### src/rtl/hazard_scoreboard_pkg.sv
// Shared encodings, field positions and helpers for the RAW hazard scoreboard.
package hazard_scoreboard_pkg;

  typedef enum logic [1:0] {
    RD_RD = 2'b00,
    RD_RT = 2'b01,
    RD_RS = 2'b10,
    RD_R7 = 2'b11
  } regdst_e;

  localparam int unsigned RS_HI = 10;
  localparam int unsigned RS_LO = 8;
  localparam int unsigned RT_HI = 7;
  localparam int unsigned RT_LO = 5;
  localparam int unsigned RD_HI = 4;
  localparam int unsigned RD_LO = 2;

  localparam logic [15:0] NOP_INSTR = 16'h0800;
  localparam logic [2:0]  LINK_REG  = 3'd7;

  typedef struct packed {
    logic       valid;
    logic [2:0] rgn;
  } sb_entry_t;

  function automatic logic [2:0] dest_decode(input logic [15:0] instr, input logic [1:0] regdst);
    logic [2:0] dest;
    dest = LINK_REG;
    case (regdst_e'(regdst))
      RD_RD:   dest = instr[RD_HI:RD_LO];
      RD_RT:   dest = instr[RT_HI:RT_LO];
      RD_RS:   dest = instr[RS_HI:RS_LO];
      default: dest = LINK_REG;
    endcase
    return dest;
  endfunction

  function automatic logic entry_hit(input sb_entry_t e, input logic [2:0] r);
    return e.valid && (e.rgn == r);
  endfunction

endpackage

### src/rtl/hazard_sb_entry.sv
// One scoreboard slot: a {valid, reg} register that holds while en is low.
module hazard_sb_entry
  import hazard_scoreboard_pkg::*;
(
  input  logic      clk,
  input  logic      rst,
  input  logic      en,
  input  sb_entry_t d,
  output sb_entry_t q
);

  sb_entry_t entry_d, entry_q;

  always_comb begin
    entry_d = entry_q;
    if (en) entry_d = d;
  end

  always_ff @(posedge clk) begin
    if (rst) entry_q <= '0;
    else     entry_q <= entry_d;
  end

  assign q = entry_q;

endmodule

### src/rtl/hazard_scoreboard.sv
// Decode-stage RAW hazard detector: a 3-deep destination scoreboard (EX/MEM/WB)
// compared against the decode sources, producing bubble stall and PC/IF-ID enables.
module hazard_scoreboard
  import hazard_scoreboard_pkg::*;
#(
  parameter int unsigned WB_BYPASS = 1,
  parameter int unsigned CNT_W     = 16
) (
  input  logic             clk,
  input  logic             rst,
  input  logic             en,
  input  logic [15:0]      instr_id,
  input  logic             ReadingRs_id,
  input  logic             ReadingRt_id,
  input  logic             RegWrite_id,
  input  logic [1:0]       RegDst_id,
  input  logic             flush,
  output logic             stall,
  output logic             pc_en,
  output logic             ifid_en,
  output logic [CNT_W-1:0] stall_count
);

  sb_entry_t ex_d, ex_q, mem_q, wb_q;
  logic [2:0] rs, rt;
  logic hit_rs, hit_rt;
  logic [CNT_W-1:0] stall_count_d, stall_count_q;
  logic unused_instr_bits;

  assign rs = instr_id[RS_HI:RS_LO];
  assign rt = instr_id[RT_HI:RT_LO];
  assign unused_instr_bits = ^{instr_id[15:11], instr_id[1:0]};

  always_comb begin
    hit_rs = ReadingRs_id && (entry_hit(ex_q, rs) || entry_hit(mem_q, rs) ||
                              ((WB_BYPASS == 0) && entry_hit(wb_q, rs)));
    hit_rt = ReadingRt_id && (entry_hit(ex_q, rt) || entry_hit(mem_q, rt) ||
                              ((WB_BYPASS == 0) && entry_hit(wb_q, rt)));
    stall   = (hit_rs || hit_rt) && !flush;
    pc_en   = !stall;
    ifid_en = !stall;
  end

  // A stalled or squashed decode instruction enters EX as a write-disabled bubble.
  always_comb begin
    ex_d = '0;
    if (!stall && !flush) begin
      ex_d.valid = RegWrite_id;
      ex_d.rgn   = dest_decode(instr_id, RegDst_id);
    end
  end

  hazard_sb_entry u_ex  (.clk(clk), .rst(rst), .en(en), .d(ex_d),  .q(ex_q));
  hazard_sb_entry u_mem (.clk(clk), .rst(rst), .en(en), .d(ex_q),  .q(mem_q));
  hazard_sb_entry u_wb  (.clk(clk), .rst(rst), .en(en), .d(mem_q), .q(wb_q));

  always_comb begin
    stall_count_d = stall_count_q;
    if (en && stall && (stall_count_q != '1)) stall_count_d = stall_count_q + CNT_W'(1);
  end

  always_ff @(posedge clk) begin
    if (rst) stall_count_q <= '0;
    else     stall_count_q <= stall_count_d;
  end

  assign stall_count = stall_count_q;

endmodule

### config.mk
export PLATFORM = asap7
export DESIGN_NAME = hazard_scoreboard
export DESIGN_NICKNAME = d
export VERILOG_FILES = /design/src/rtl/hazard_scoreboard_pkg.sv /design/src/rtl/hazard_sb_entry.sv /design/src/rtl/hazard_scoreboard.sv
export SDC_FILE = /design/constraint.sdc
export NUM_CORES = 1
export LEC_CHECK = 0
export BUFFER_PORTS_ARGS = -buffer_cell BUFx3_ASAP7_75t_R
export CAP_MARGIN = 20
export CORE_MARGIN = 1
export CORE_UTILIZATION = 30
export CORNER = BC
export DETAILED_ROUTE_END_ITERATION = 16
export SLEW_MARGIN = 20
export SYNTH_ARGS = -nofsm -noshare
export SYNTH_HDL_FRONTEND = slang
export SYNTH_HIERARCHICAL = 1
export SYNTH_MINIMUM_KEEP_SIZE = 0
export SYNTH_SLANG_ARGS = --single-unit
### constraint.sdc
# times in ps, capacitances in fF
create_clock -name clk -period 570 [get_ports clk]
set_input_delay 57 -clock clk [delete_from_list [all_inputs] [get_ports clk]]
set_output_delay 57 -clock clk [all_outputs]
set_load 10 [all_outputs]
==> results.ini, run 1 <==
[logic_synthesis]
syn_area_per_cell_um2 = 0.120
syn_inst = 188
yosysTopAreaCellShare_pct = 31.1
ys.flop_type = DFFHQNx1
syn_nets = 213
yosysTopAreaCell = DFFHQNx1
seq_area_frac_synth_pct = 31.1
synthesis.area_um2 = 22.5
ys_types = 22
synth_area_leaders = DFFHQNx1 31%, XNOR2x2 8.5%, AOI21x1 6.2%, INVx1 5.8%, OR2x2 5.8%
synth_warnings = 34
synthArstFlopShare_pct = 0
yosys_register_bits = 24

[clock_tree]
clk_pin_slew_worst_paths_ps = 33
clk_latency_ps = 37
cts.htree.levels = 1
cts_tree = built
ctsRootBufferMaster = BUFx2
clock_sinks = 24
cts_buffers = 3
clockBufferDepth = 2
post-cts-setup-buffer-count = 0
cts-resized-gates = 0
holdBufCountCts = 0

[place]
port_buffers = 36
place_area_um2 = 26.7
numPlacedInstances = 279
gp_congestion = 0.522
place_hpwl_um = 336

[worst_setup_path]
crit_path_start = u_ex/q[1]$_SDFFE_PP0P_
cp_max_fo = 8
crit_top_cell = INVx1
critPathMaxStageDelay_ps = 42
cp.arrival_ps = 247
critPathKind = reg -> out
worstSetupStartpointType = register
required_ps = 513
crit_path_top_delay_cell = DFFHQNx1
critical_path.top_delay_family = simple AND/OR/NAND/NOR gates
r2r_slack_ps = 331
cp_cell_sequence = INVx1 -> XNOR2x2 -> AND4x1 -> OA21x2 -> NOR2x1 -> OR2x2 -> INVx1 -> BUFx3
crit_buf_inv = 3
end_kind = output port
rr_startpoint = stall_count[4]$_SDFFE_PP0P_

[detailed_routing]
wl_m4_um = 36
drt-initial-drc-count = 14
route.detailed.wl_per_inst_um = 1.47
wl_m3_um = 204
avgViaCountPerCell = 5.67
wirelength_um = 416
vias = 1605
ant_nets = 0
drc = 0
wl_m2_um = 166
drtPass1Iterations = 3

[floorplanning]
dieWidth_um = 10.7
fp.coreArea_um2 = 71.9
die_y_um = 10.7
rows = 31
start_util_pct = 31.3
io_pins = 44
dieArea_um2 = 114

[timing]
final-setup-viol-count = 0
slew_headroom_pct = 74.8
fmax_ghz = 3.29
tightest_slew_ps = 80.7
layout_min_cycle_time_ps = 304
hold_viol_final = 0
fin_skew_ps = 3.40
tns_ps = 0
rsz0062_at_grt = false
slew_violations = 0
period_share_pct = 53.3

[min_path]
hp-class = in -> reg
hold_start = rst

[power]
p_int_uw = 83.1
peakVddDrop_mv = 1.30
p_per_area_nw_per_um2 = 4210
power.leakage_nw = 18.0
pwr-share-seq_pct = 56.9
clkPwrFrac_pct = 25.9
swShare_pct = 26.8
p_sw_uw = 30.4
combPwrFrac_pct = 17.2

[finish]
drive_above_1_share_pct = 39.8
finalNonFillerCells = 283
final_net_count = 247
filler_cell_count = 409
design_area_um2 = 27.0
antenna_cells = 0
area_delta_synth_final_pct = 19.8

[job]
maxCapViolations = 0

[grt]
grt_pass1_wl_um = 705
grt_max_degree = 19
track_usage_pct = 4.70
grt_pass1_vias = 1666
grt_overflow_total = 0

[outcome]
status = finished clean

[metal layers]
layer  vias up  global-route usage [%]  part of all wire [%]
M2         831                    9.80                    40
M6           0                       0                     0
M1         694                       -                     -
M7           -                       0                     0
M5           0                   0.750                   1.9
M3          63                    9.75                    49
M4          17                    2.49                   8.7
[kinds of logic (layout without fill, tap and decap cells)]
kind of cell    count (synthesis)  count (layout)  synth area share, %
simple gates                   73              73                 29.5
compound gates                 42              42                 21.5
buf+inv                        37              70                 9.39
flops                          24              24                 31.1
xor+xnor                       12              12                 8.55
[per-stage QoR]
step	total power [mW]	setup slack [ps]	utilization, %	hold slack (ps)
2_1_floorplan	0.0810	295	-	37.1
3_3_place_gp	0.0867	296	37.1	38.7
3_5_place_dp	0.0868	296	37.1	38.9
4_1_cts	0.115	264	37.5	33.3
5_1_grt	0.117	256	37.5	34.0
6_report	0.114	266	37.5	33.8
[cells in the final DEF (no fill, tap or decap), drive strengths merged, types with 7 or more instances in the layout]
cell | synthesis | routed
NAND2 | 10 | 10
DFFHQN | 24 | 24
AOI21 | 12 | 12
INV | 30 | 31
OR4 | 7 | 7
OR2 | 15 | 15
AO21 | 7 | 7
OAI21 | 9 | 9
BUF | 7 | 39
XNOR2 | 12 | 12
OR3 | 15 | 15
AND3 | 9 | 9
[flip-flops by register name, indices dropped and copies added (netlist names)]
register / cells
u_mem/q: 4
u_ex/q: 4
stall_count: 16
[final cells by class]
type	count	area, um2	share of cell area [%]
inverters	30	1.31	4.87
flip-flops and latches	24	7.00	26.0
clock inverters	1	0.0729	0.270
multi-input cells	127	13.4	49.7
repair buffers	36	3.15	11.7
clock buffers	3	0.219	0.811
well taps	62	1.81	6.71
[cell usage after synthesis (7+ instances only)]
| master | number |
|---|---|
| AO21x1 | 7 |
| OR2x2 | 15 |
| INVx1 | 30 |
| AND3x1 | 9 |
| DFFHQNx1 | 24 |
| XNOR2x2 | 12 |
| OAI21x1 | 9 |
| NAND2x1 | 10 |
| AOI21x1 | 12 |
| OR3x1 | 15 |
[final timing paths]
check,end,depth (start not counted)
max,stall,8
min,stall_count[15]$_SDFFE_PP0P_,2
max reg2reg,stall_count[7]$_SDFFE_PP0P_,6
min reg2reg,stall_count[15]$_SDFFE_PP0P_,1
[power groups by stage]
stage | Sequential, mW | Combinational [mW] | Clock, mW
floorplan | 0.0671 | 0.0139 | 0
global placement | 0.0671 | 0.0196 | 0
detailed placement | 0.0671 | 0.0197 | 0
CTS | 0.0646 | 0.0197 | 0.0303
global route | 0.0647 | 0.0205 | 0.0316
finish | 0.0646 | 0.0195 | 0.0294
Note: power is estimated with default switching activity, not from simulation.
==> run 2, diff against run 1 <==
clock period = 290 ps   (was 570 ps; I/O delays follow)
==> run 2 against run 1 <==
Final cell count did not move. Largest cell class unchanged. Clock power rose by 96%. Total power rose by 96%. Combinational power rose by 97%. First-iteration DRC count rose to 2.6 times the previous value. Global-route usage fell by 0.13 points. Highest routed layer unchanged. Die area did not move.
==> results.ini, run 2 (synthesis results as in run 1) <==
[worst_setup_path]
reg2reg_depth = 6
r2r_end = stall_count[7]$_SDFFE_PP0P_
r2r_slack_ps = 50
cp_max_fo = 8
worstSetupStartpointType = register
critPathKind = reg -> out
cp.arrival_ps = 247
end_kind = output port
required_ps = 261
rr_startpoint = stall_count[4]$_SDFFE_PP0P_

[timing]
slew_violations = 0
fin_skew_ps = 3.56
rsz0062_at_grt = false
tightest_slew_ps = 80.9
final-setup-viol-count = 0
hold_viol_final = 0
fmax_ghz = 3.62
slew_headroom_pct = 74.7
tns_ps = 0
hold_ws_ps = 5.18
worst_slack_ps = 14.1
layout_min_cycle_time_ps = 276
period_share_pct = 95.1

[floorplanning]
fp.coreArea_um2 = 71.9
dieWidth_um = 10.7
rows = 31
io_pins = 44
dieArea_um2 = 114
die_y_um = 10.7
start_util_pct = 31.3

[grt]
grtUsagem2_pct = 9.48
m3_usage_pct = 9.39
grt_overflow_total = 0
grt_pass1_wl_um = 682
busiest_layer = M2
grt_max_degree = 19
track_usage_pct = 4.58
gr-usage-m4_pct = 2.42
grt_pass1_vias = 1627

[place]
pre_cts_ws_ps = 48.9
gp_congestion = 0.521
port_buffers = 36
place_hpwl_um = 330
place_area_um2 = 26.7

[finish]
final_common_cell = BUFx3
design_area_um2 = 27.0
final_net_count = 247
largest_reg_flops = 16
final_util_pct = 37.5
area_delta_synth_final_pct = 19.8
antenna_cells = 0
drive_above_1_share_pct = 39.8
final_cell_mix = 36 x BUFx3, 30 x INVx1, 24 x DFFHQNx1, 15 x OR2x2, 15 x OR3x1

[power]
peakVddDrop_mv = 2.38
power.leakage_nw = 18.0
p_per_area_nw_per_um2 = 8270

[detailed_routing]
drc = 0
ant_nets = 0
avgViaCountPerCell = 5.70
vias = 1612
drtPass1Iterations = 3
drt-initial-drc-count = 37
route.detailed.wl_per_inst_um = 1.47
wirelength_um = 415

[clock_tree]
clk_latency_ps = 38
cts-resized-gates = 0
cts_tree = built
clk_pin_slew_worst_paths_ps = 31
ctsRootBufferMaster = BUFx2
clock_sinks = 24
cts_buffers = 3
post-cts-setup-buffer-count = 0
clockBufferDepth = 2
cts.htree.levels = 1
holdBufCountCts = 0

[outcome]
status = finished clean

[min_path]
hold_start = rst
hp-class = in -> reg
whs_path_depth = 2
holdPathEnd = u_mem/q[1]$_SDFFE_PP0P_

[job]
maxCapViolations = 0

run 2: cell counts in the layout (fill, tap and decap cells not counted):
Identical to the previous run, type by type.
run 2: routing by layer:
layer | part of all wire [%] | wire (um) | up-vias
M5 | 2.4 | 10 | 0
M3 | 48 | 198 | 63
M7 | 0 | 0 | -
M6 | 0 | 0 | 0
M2 | 41 | 171 | 838
M1 | - | - | 694
M4 | 8.4 | 35 | 17
run 2: worst max-delay path, stage by stage (launching register included):
cell      delay (ps)
DFFHQNx1          43
INVx1             17
XNOR2x2           24
AND4x1            22
OA21x2            22
NOR2x1            26
OR2x2             27
INVx1              7
BUFx3             20
run 2: worst max-delay path by stage:
stage	end	cells after the start	slack, ps	start
after floorplan	stall	7	46	u_ex/q[1]$_SDFFE_PP0P_
after global placement	stall_count[0]$_SDFFE_PP0P_	6	51	stall_count[4]$_SDFFE_PP0P_
after detailed placement	stall_count[0]$_SDFFE_PP0P_	6	49	stall_count[4]$_SDFFE_PP0P_
after CTS	stall	8	12	u_ex/q[1]$_SDFFE_PP0P_
after global routing	stall	8	5	u_ex/q[1]$_SDFFE_PP0P_
final	stall	8	14	u_ex/q[1]$_SDFFE_PP0P_
run 2: cell type report:
type                    instances  area, um2
fillers                       389       44.9
multi-input cells             127       13.4
flip-flops and latches         24       7.00
repair buffers                 36       3.15
well taps                      62       1.81
inverters                      30       1.31
clock buffers                   3      0.219
clock inverters                 1     0.0729
run 2: report_power, final:
| group | total (mW) | leakage, nW | internal, mW | switching (mW) |
|---|---|---|---|---|
| clock network | 0.0576 | 0.179 | 0.0163 | 0.0413 |
| logic | 0.0384 | 13.9 | 0.0210 | 0.0174 |
| registers | 0.127 | 3.95 | 0.126 | 0.000863 |
| total | 0.223 | 18.0 | 0.163 | 0.0596 |
run 2: per-stage QoR:
step | total power [mW] | cells
floorplan | 0.159 | 188
global placement | 0.170 | 279
detailed placement | 0.170 | 279
CTS | 0.225 | 283
global route | 0.229 | 283
finish | 0.223 | 283
==> run 3, diff against run 2 <==
ABC_AREA = 0   (was not set)
clock period = 330 ps   (was 290 ps; I/O delays follow)
==> run 3 against run 2 <==
Global-route usage up 0.076 points. Clock power down 10%. Utilization unchanged. Sequential power down 12%. Die area unchanged. Hold slack better by 4.8 ps. Cell area unchanged. Clock-buffer cell count unchanged. First-iteration DRC count up 14%. Largest cell class unchanged.
==> results.ini, run 3 (synthesis results as in run 1) <==
[clock_tree]
holdBufCountCts = 0
clk_latency_ps = 38
ctsRootBufferMaster = BUFx2
cts.htree.levels = 1
clk_pin_slew_worst_paths_ps = 34
cts-resized-gates = 0
post-cts-setup-buffer-count = 0
cts_buffers = 3
cts_tree = built
clock_sinks = 24
clockBufferDepth = 2

[timing]
worst_slack_ps = 49.8
slew_violations = 0
hold_viol_final = 0
fin_skew_ps = 3.51
final-setup-viol-count = 0
layout_min_cycle_time_ps = 280
slew_headroom_pct = 74.6
rsz0062_at_grt = false
period_share_pct = 84.9
fmax_ghz = 3.57
tns_ps = 0
tightest_slew_ps = 81.4

[worst_setup_path]
critPathMaxStageDelay_ps = 43
critical_path.top_delay_family = simple AND/OR/NAND/NOR gates
cp_cell_sequence = INVx1 -> XNOR2x2 -> AND4x1 -> OA21x2 -> NOR2x1 -> OR2x2 -> INVx1 -> BUFx3
r2r_end = stall_count[7]$_SDFFE_PP0P_
cp_max_fo = 8
cp.arrival_ps = 247
worstSetupStartpointType = register
required_ps = 297
rr_startpoint = stall_count[4]$_SDFFE_PP0P_
reg2reg_depth = 6
crit_buf_inv = 3
end_kind = output port
crit_top_cell = INVx1
r2r_slack_ps = 89
critPathKind = reg -> out
crit_path_top_delay_cell = DFFHQNx1

[place]
place_hpwl_um = 329
pre_cts_ws_ps = 88.6
port_buffers = 36
gp_congestion = 0.523

[floorplanning]
fp.coreArea_um2 = 71.9
io_pins = 44
die_y_um = 10.7
dieArea_um2 = 114
rows = 31
start_util_pct = 31.3
dieWidth_um = 10.7

[min_path]
holdPathEnd = u_mem/q[0]$_SDFFE_PP0P_
hp-class = in -> reg
whs_path_depth = 2
hold_start = rst

[power]
peakVddDrop_mv = 1.73
power.leakage_nw = 18.0
p_per_area_nw_per_um2 = 7310

[job]
maxCapViolations = 0

[finish]
drive_above_1_share_pct = 39.8
largest_reg_flops = 16
antenna_cells = 0
final_cell_mix = 36 x BUFx3, 30 x INVx1, 24 x DFFHQNx1, 15 x OR2x2, 15 x OR3x1
final_net_count = 247
final_common_cell = BUFx3
area_delta_synth_final_pct = 19.8

[detailed_routing]
wl_m2_um = 169
drt-initial-drc-count = 42
wirelength_um = 414
drc = 0
vias = 1643
avgViaCountPerCell = 5.81
drtPass1Iterations = 2
ant_nets = 0
wl_m4_um = 33
route.detailed.wl_per_inst_um = 1.46
wl_m3_um = 198

[grt]
grt_overflow_total = 0
grt_pass1_vias = 1603
grt_max_degree = 19
grt_pass1_wl_um = 691
track_usage_pct = 4.65

[outcome]
status = finished clean

[run 3: through the flow]
step                hold WS, ps  util [%]  total power, mW  area [um2]  std cells
CTS                        8.75      37.5            0.199        27.0        283
global route               7.66      37.5            0.203        27.0        283
global placement           38.7      37.1            0.150        26.7        279
floorplan                  27.7         -            0.140        22.5        188
finish                     9.96      37.5            0.197        27.0        283
detailed placement         38.6      37.1            0.150        26.7        279
[run 3: final cells by class]
type,count,area (um2)
Fill cell,383,44.9
Multi-Input combinational cell,127,13.4
Sequential cell,24,7.00
Timing Repair Buffer,36,3.15
Tap cell,62,1.81
Inverter,30,1.31
Clock buffer,3,0.219
Clock inverter,1,0.0729
[run 3: power by group]
part           leakage, nW  switching (mW)  internal [mW]
combinational         13.9          0.0153         0.0184
sequential            3.95        0.000760          0.111
clock                0.179          0.0373         0.0143
[run 3: worst max path at each step]
stage | from | end | slack, ps | cells after the start
global placement | stall_count[4]$_SDFFE_PP0P_ | stall_count[0]$_SDFFE_PP0P_ | 90 | 6
detailed placement | stall_count[4]$_SDFFE_PP0P_ | stall_count[0]$_SDFFE_PP0P_ | 89 | 6
global route | u_ex/q[1]$_SDFFE_PP0P_ | stall | 40 | 8
CTS | u_ex/q[1]$_SDFFE_PP0P_ | stall | 48 | 8
floorplan | u_ex/q[1]$_SDFFE_PP0P_ | stall | 82 | 7
finish | u_ex/q[1]$_SDFFE_PP0P_ | stall | 50 | 8
[run 3: layer usage]
layer	part of all wire (%)	global-route usage [%]	up-vias
M5	2.9	1.28	0
M6	0	0	0
M2	41	9.68	861
M3	48	9.39	68
M1	-	-	694
M4	8.0	2.31	20
M7	0	0	-
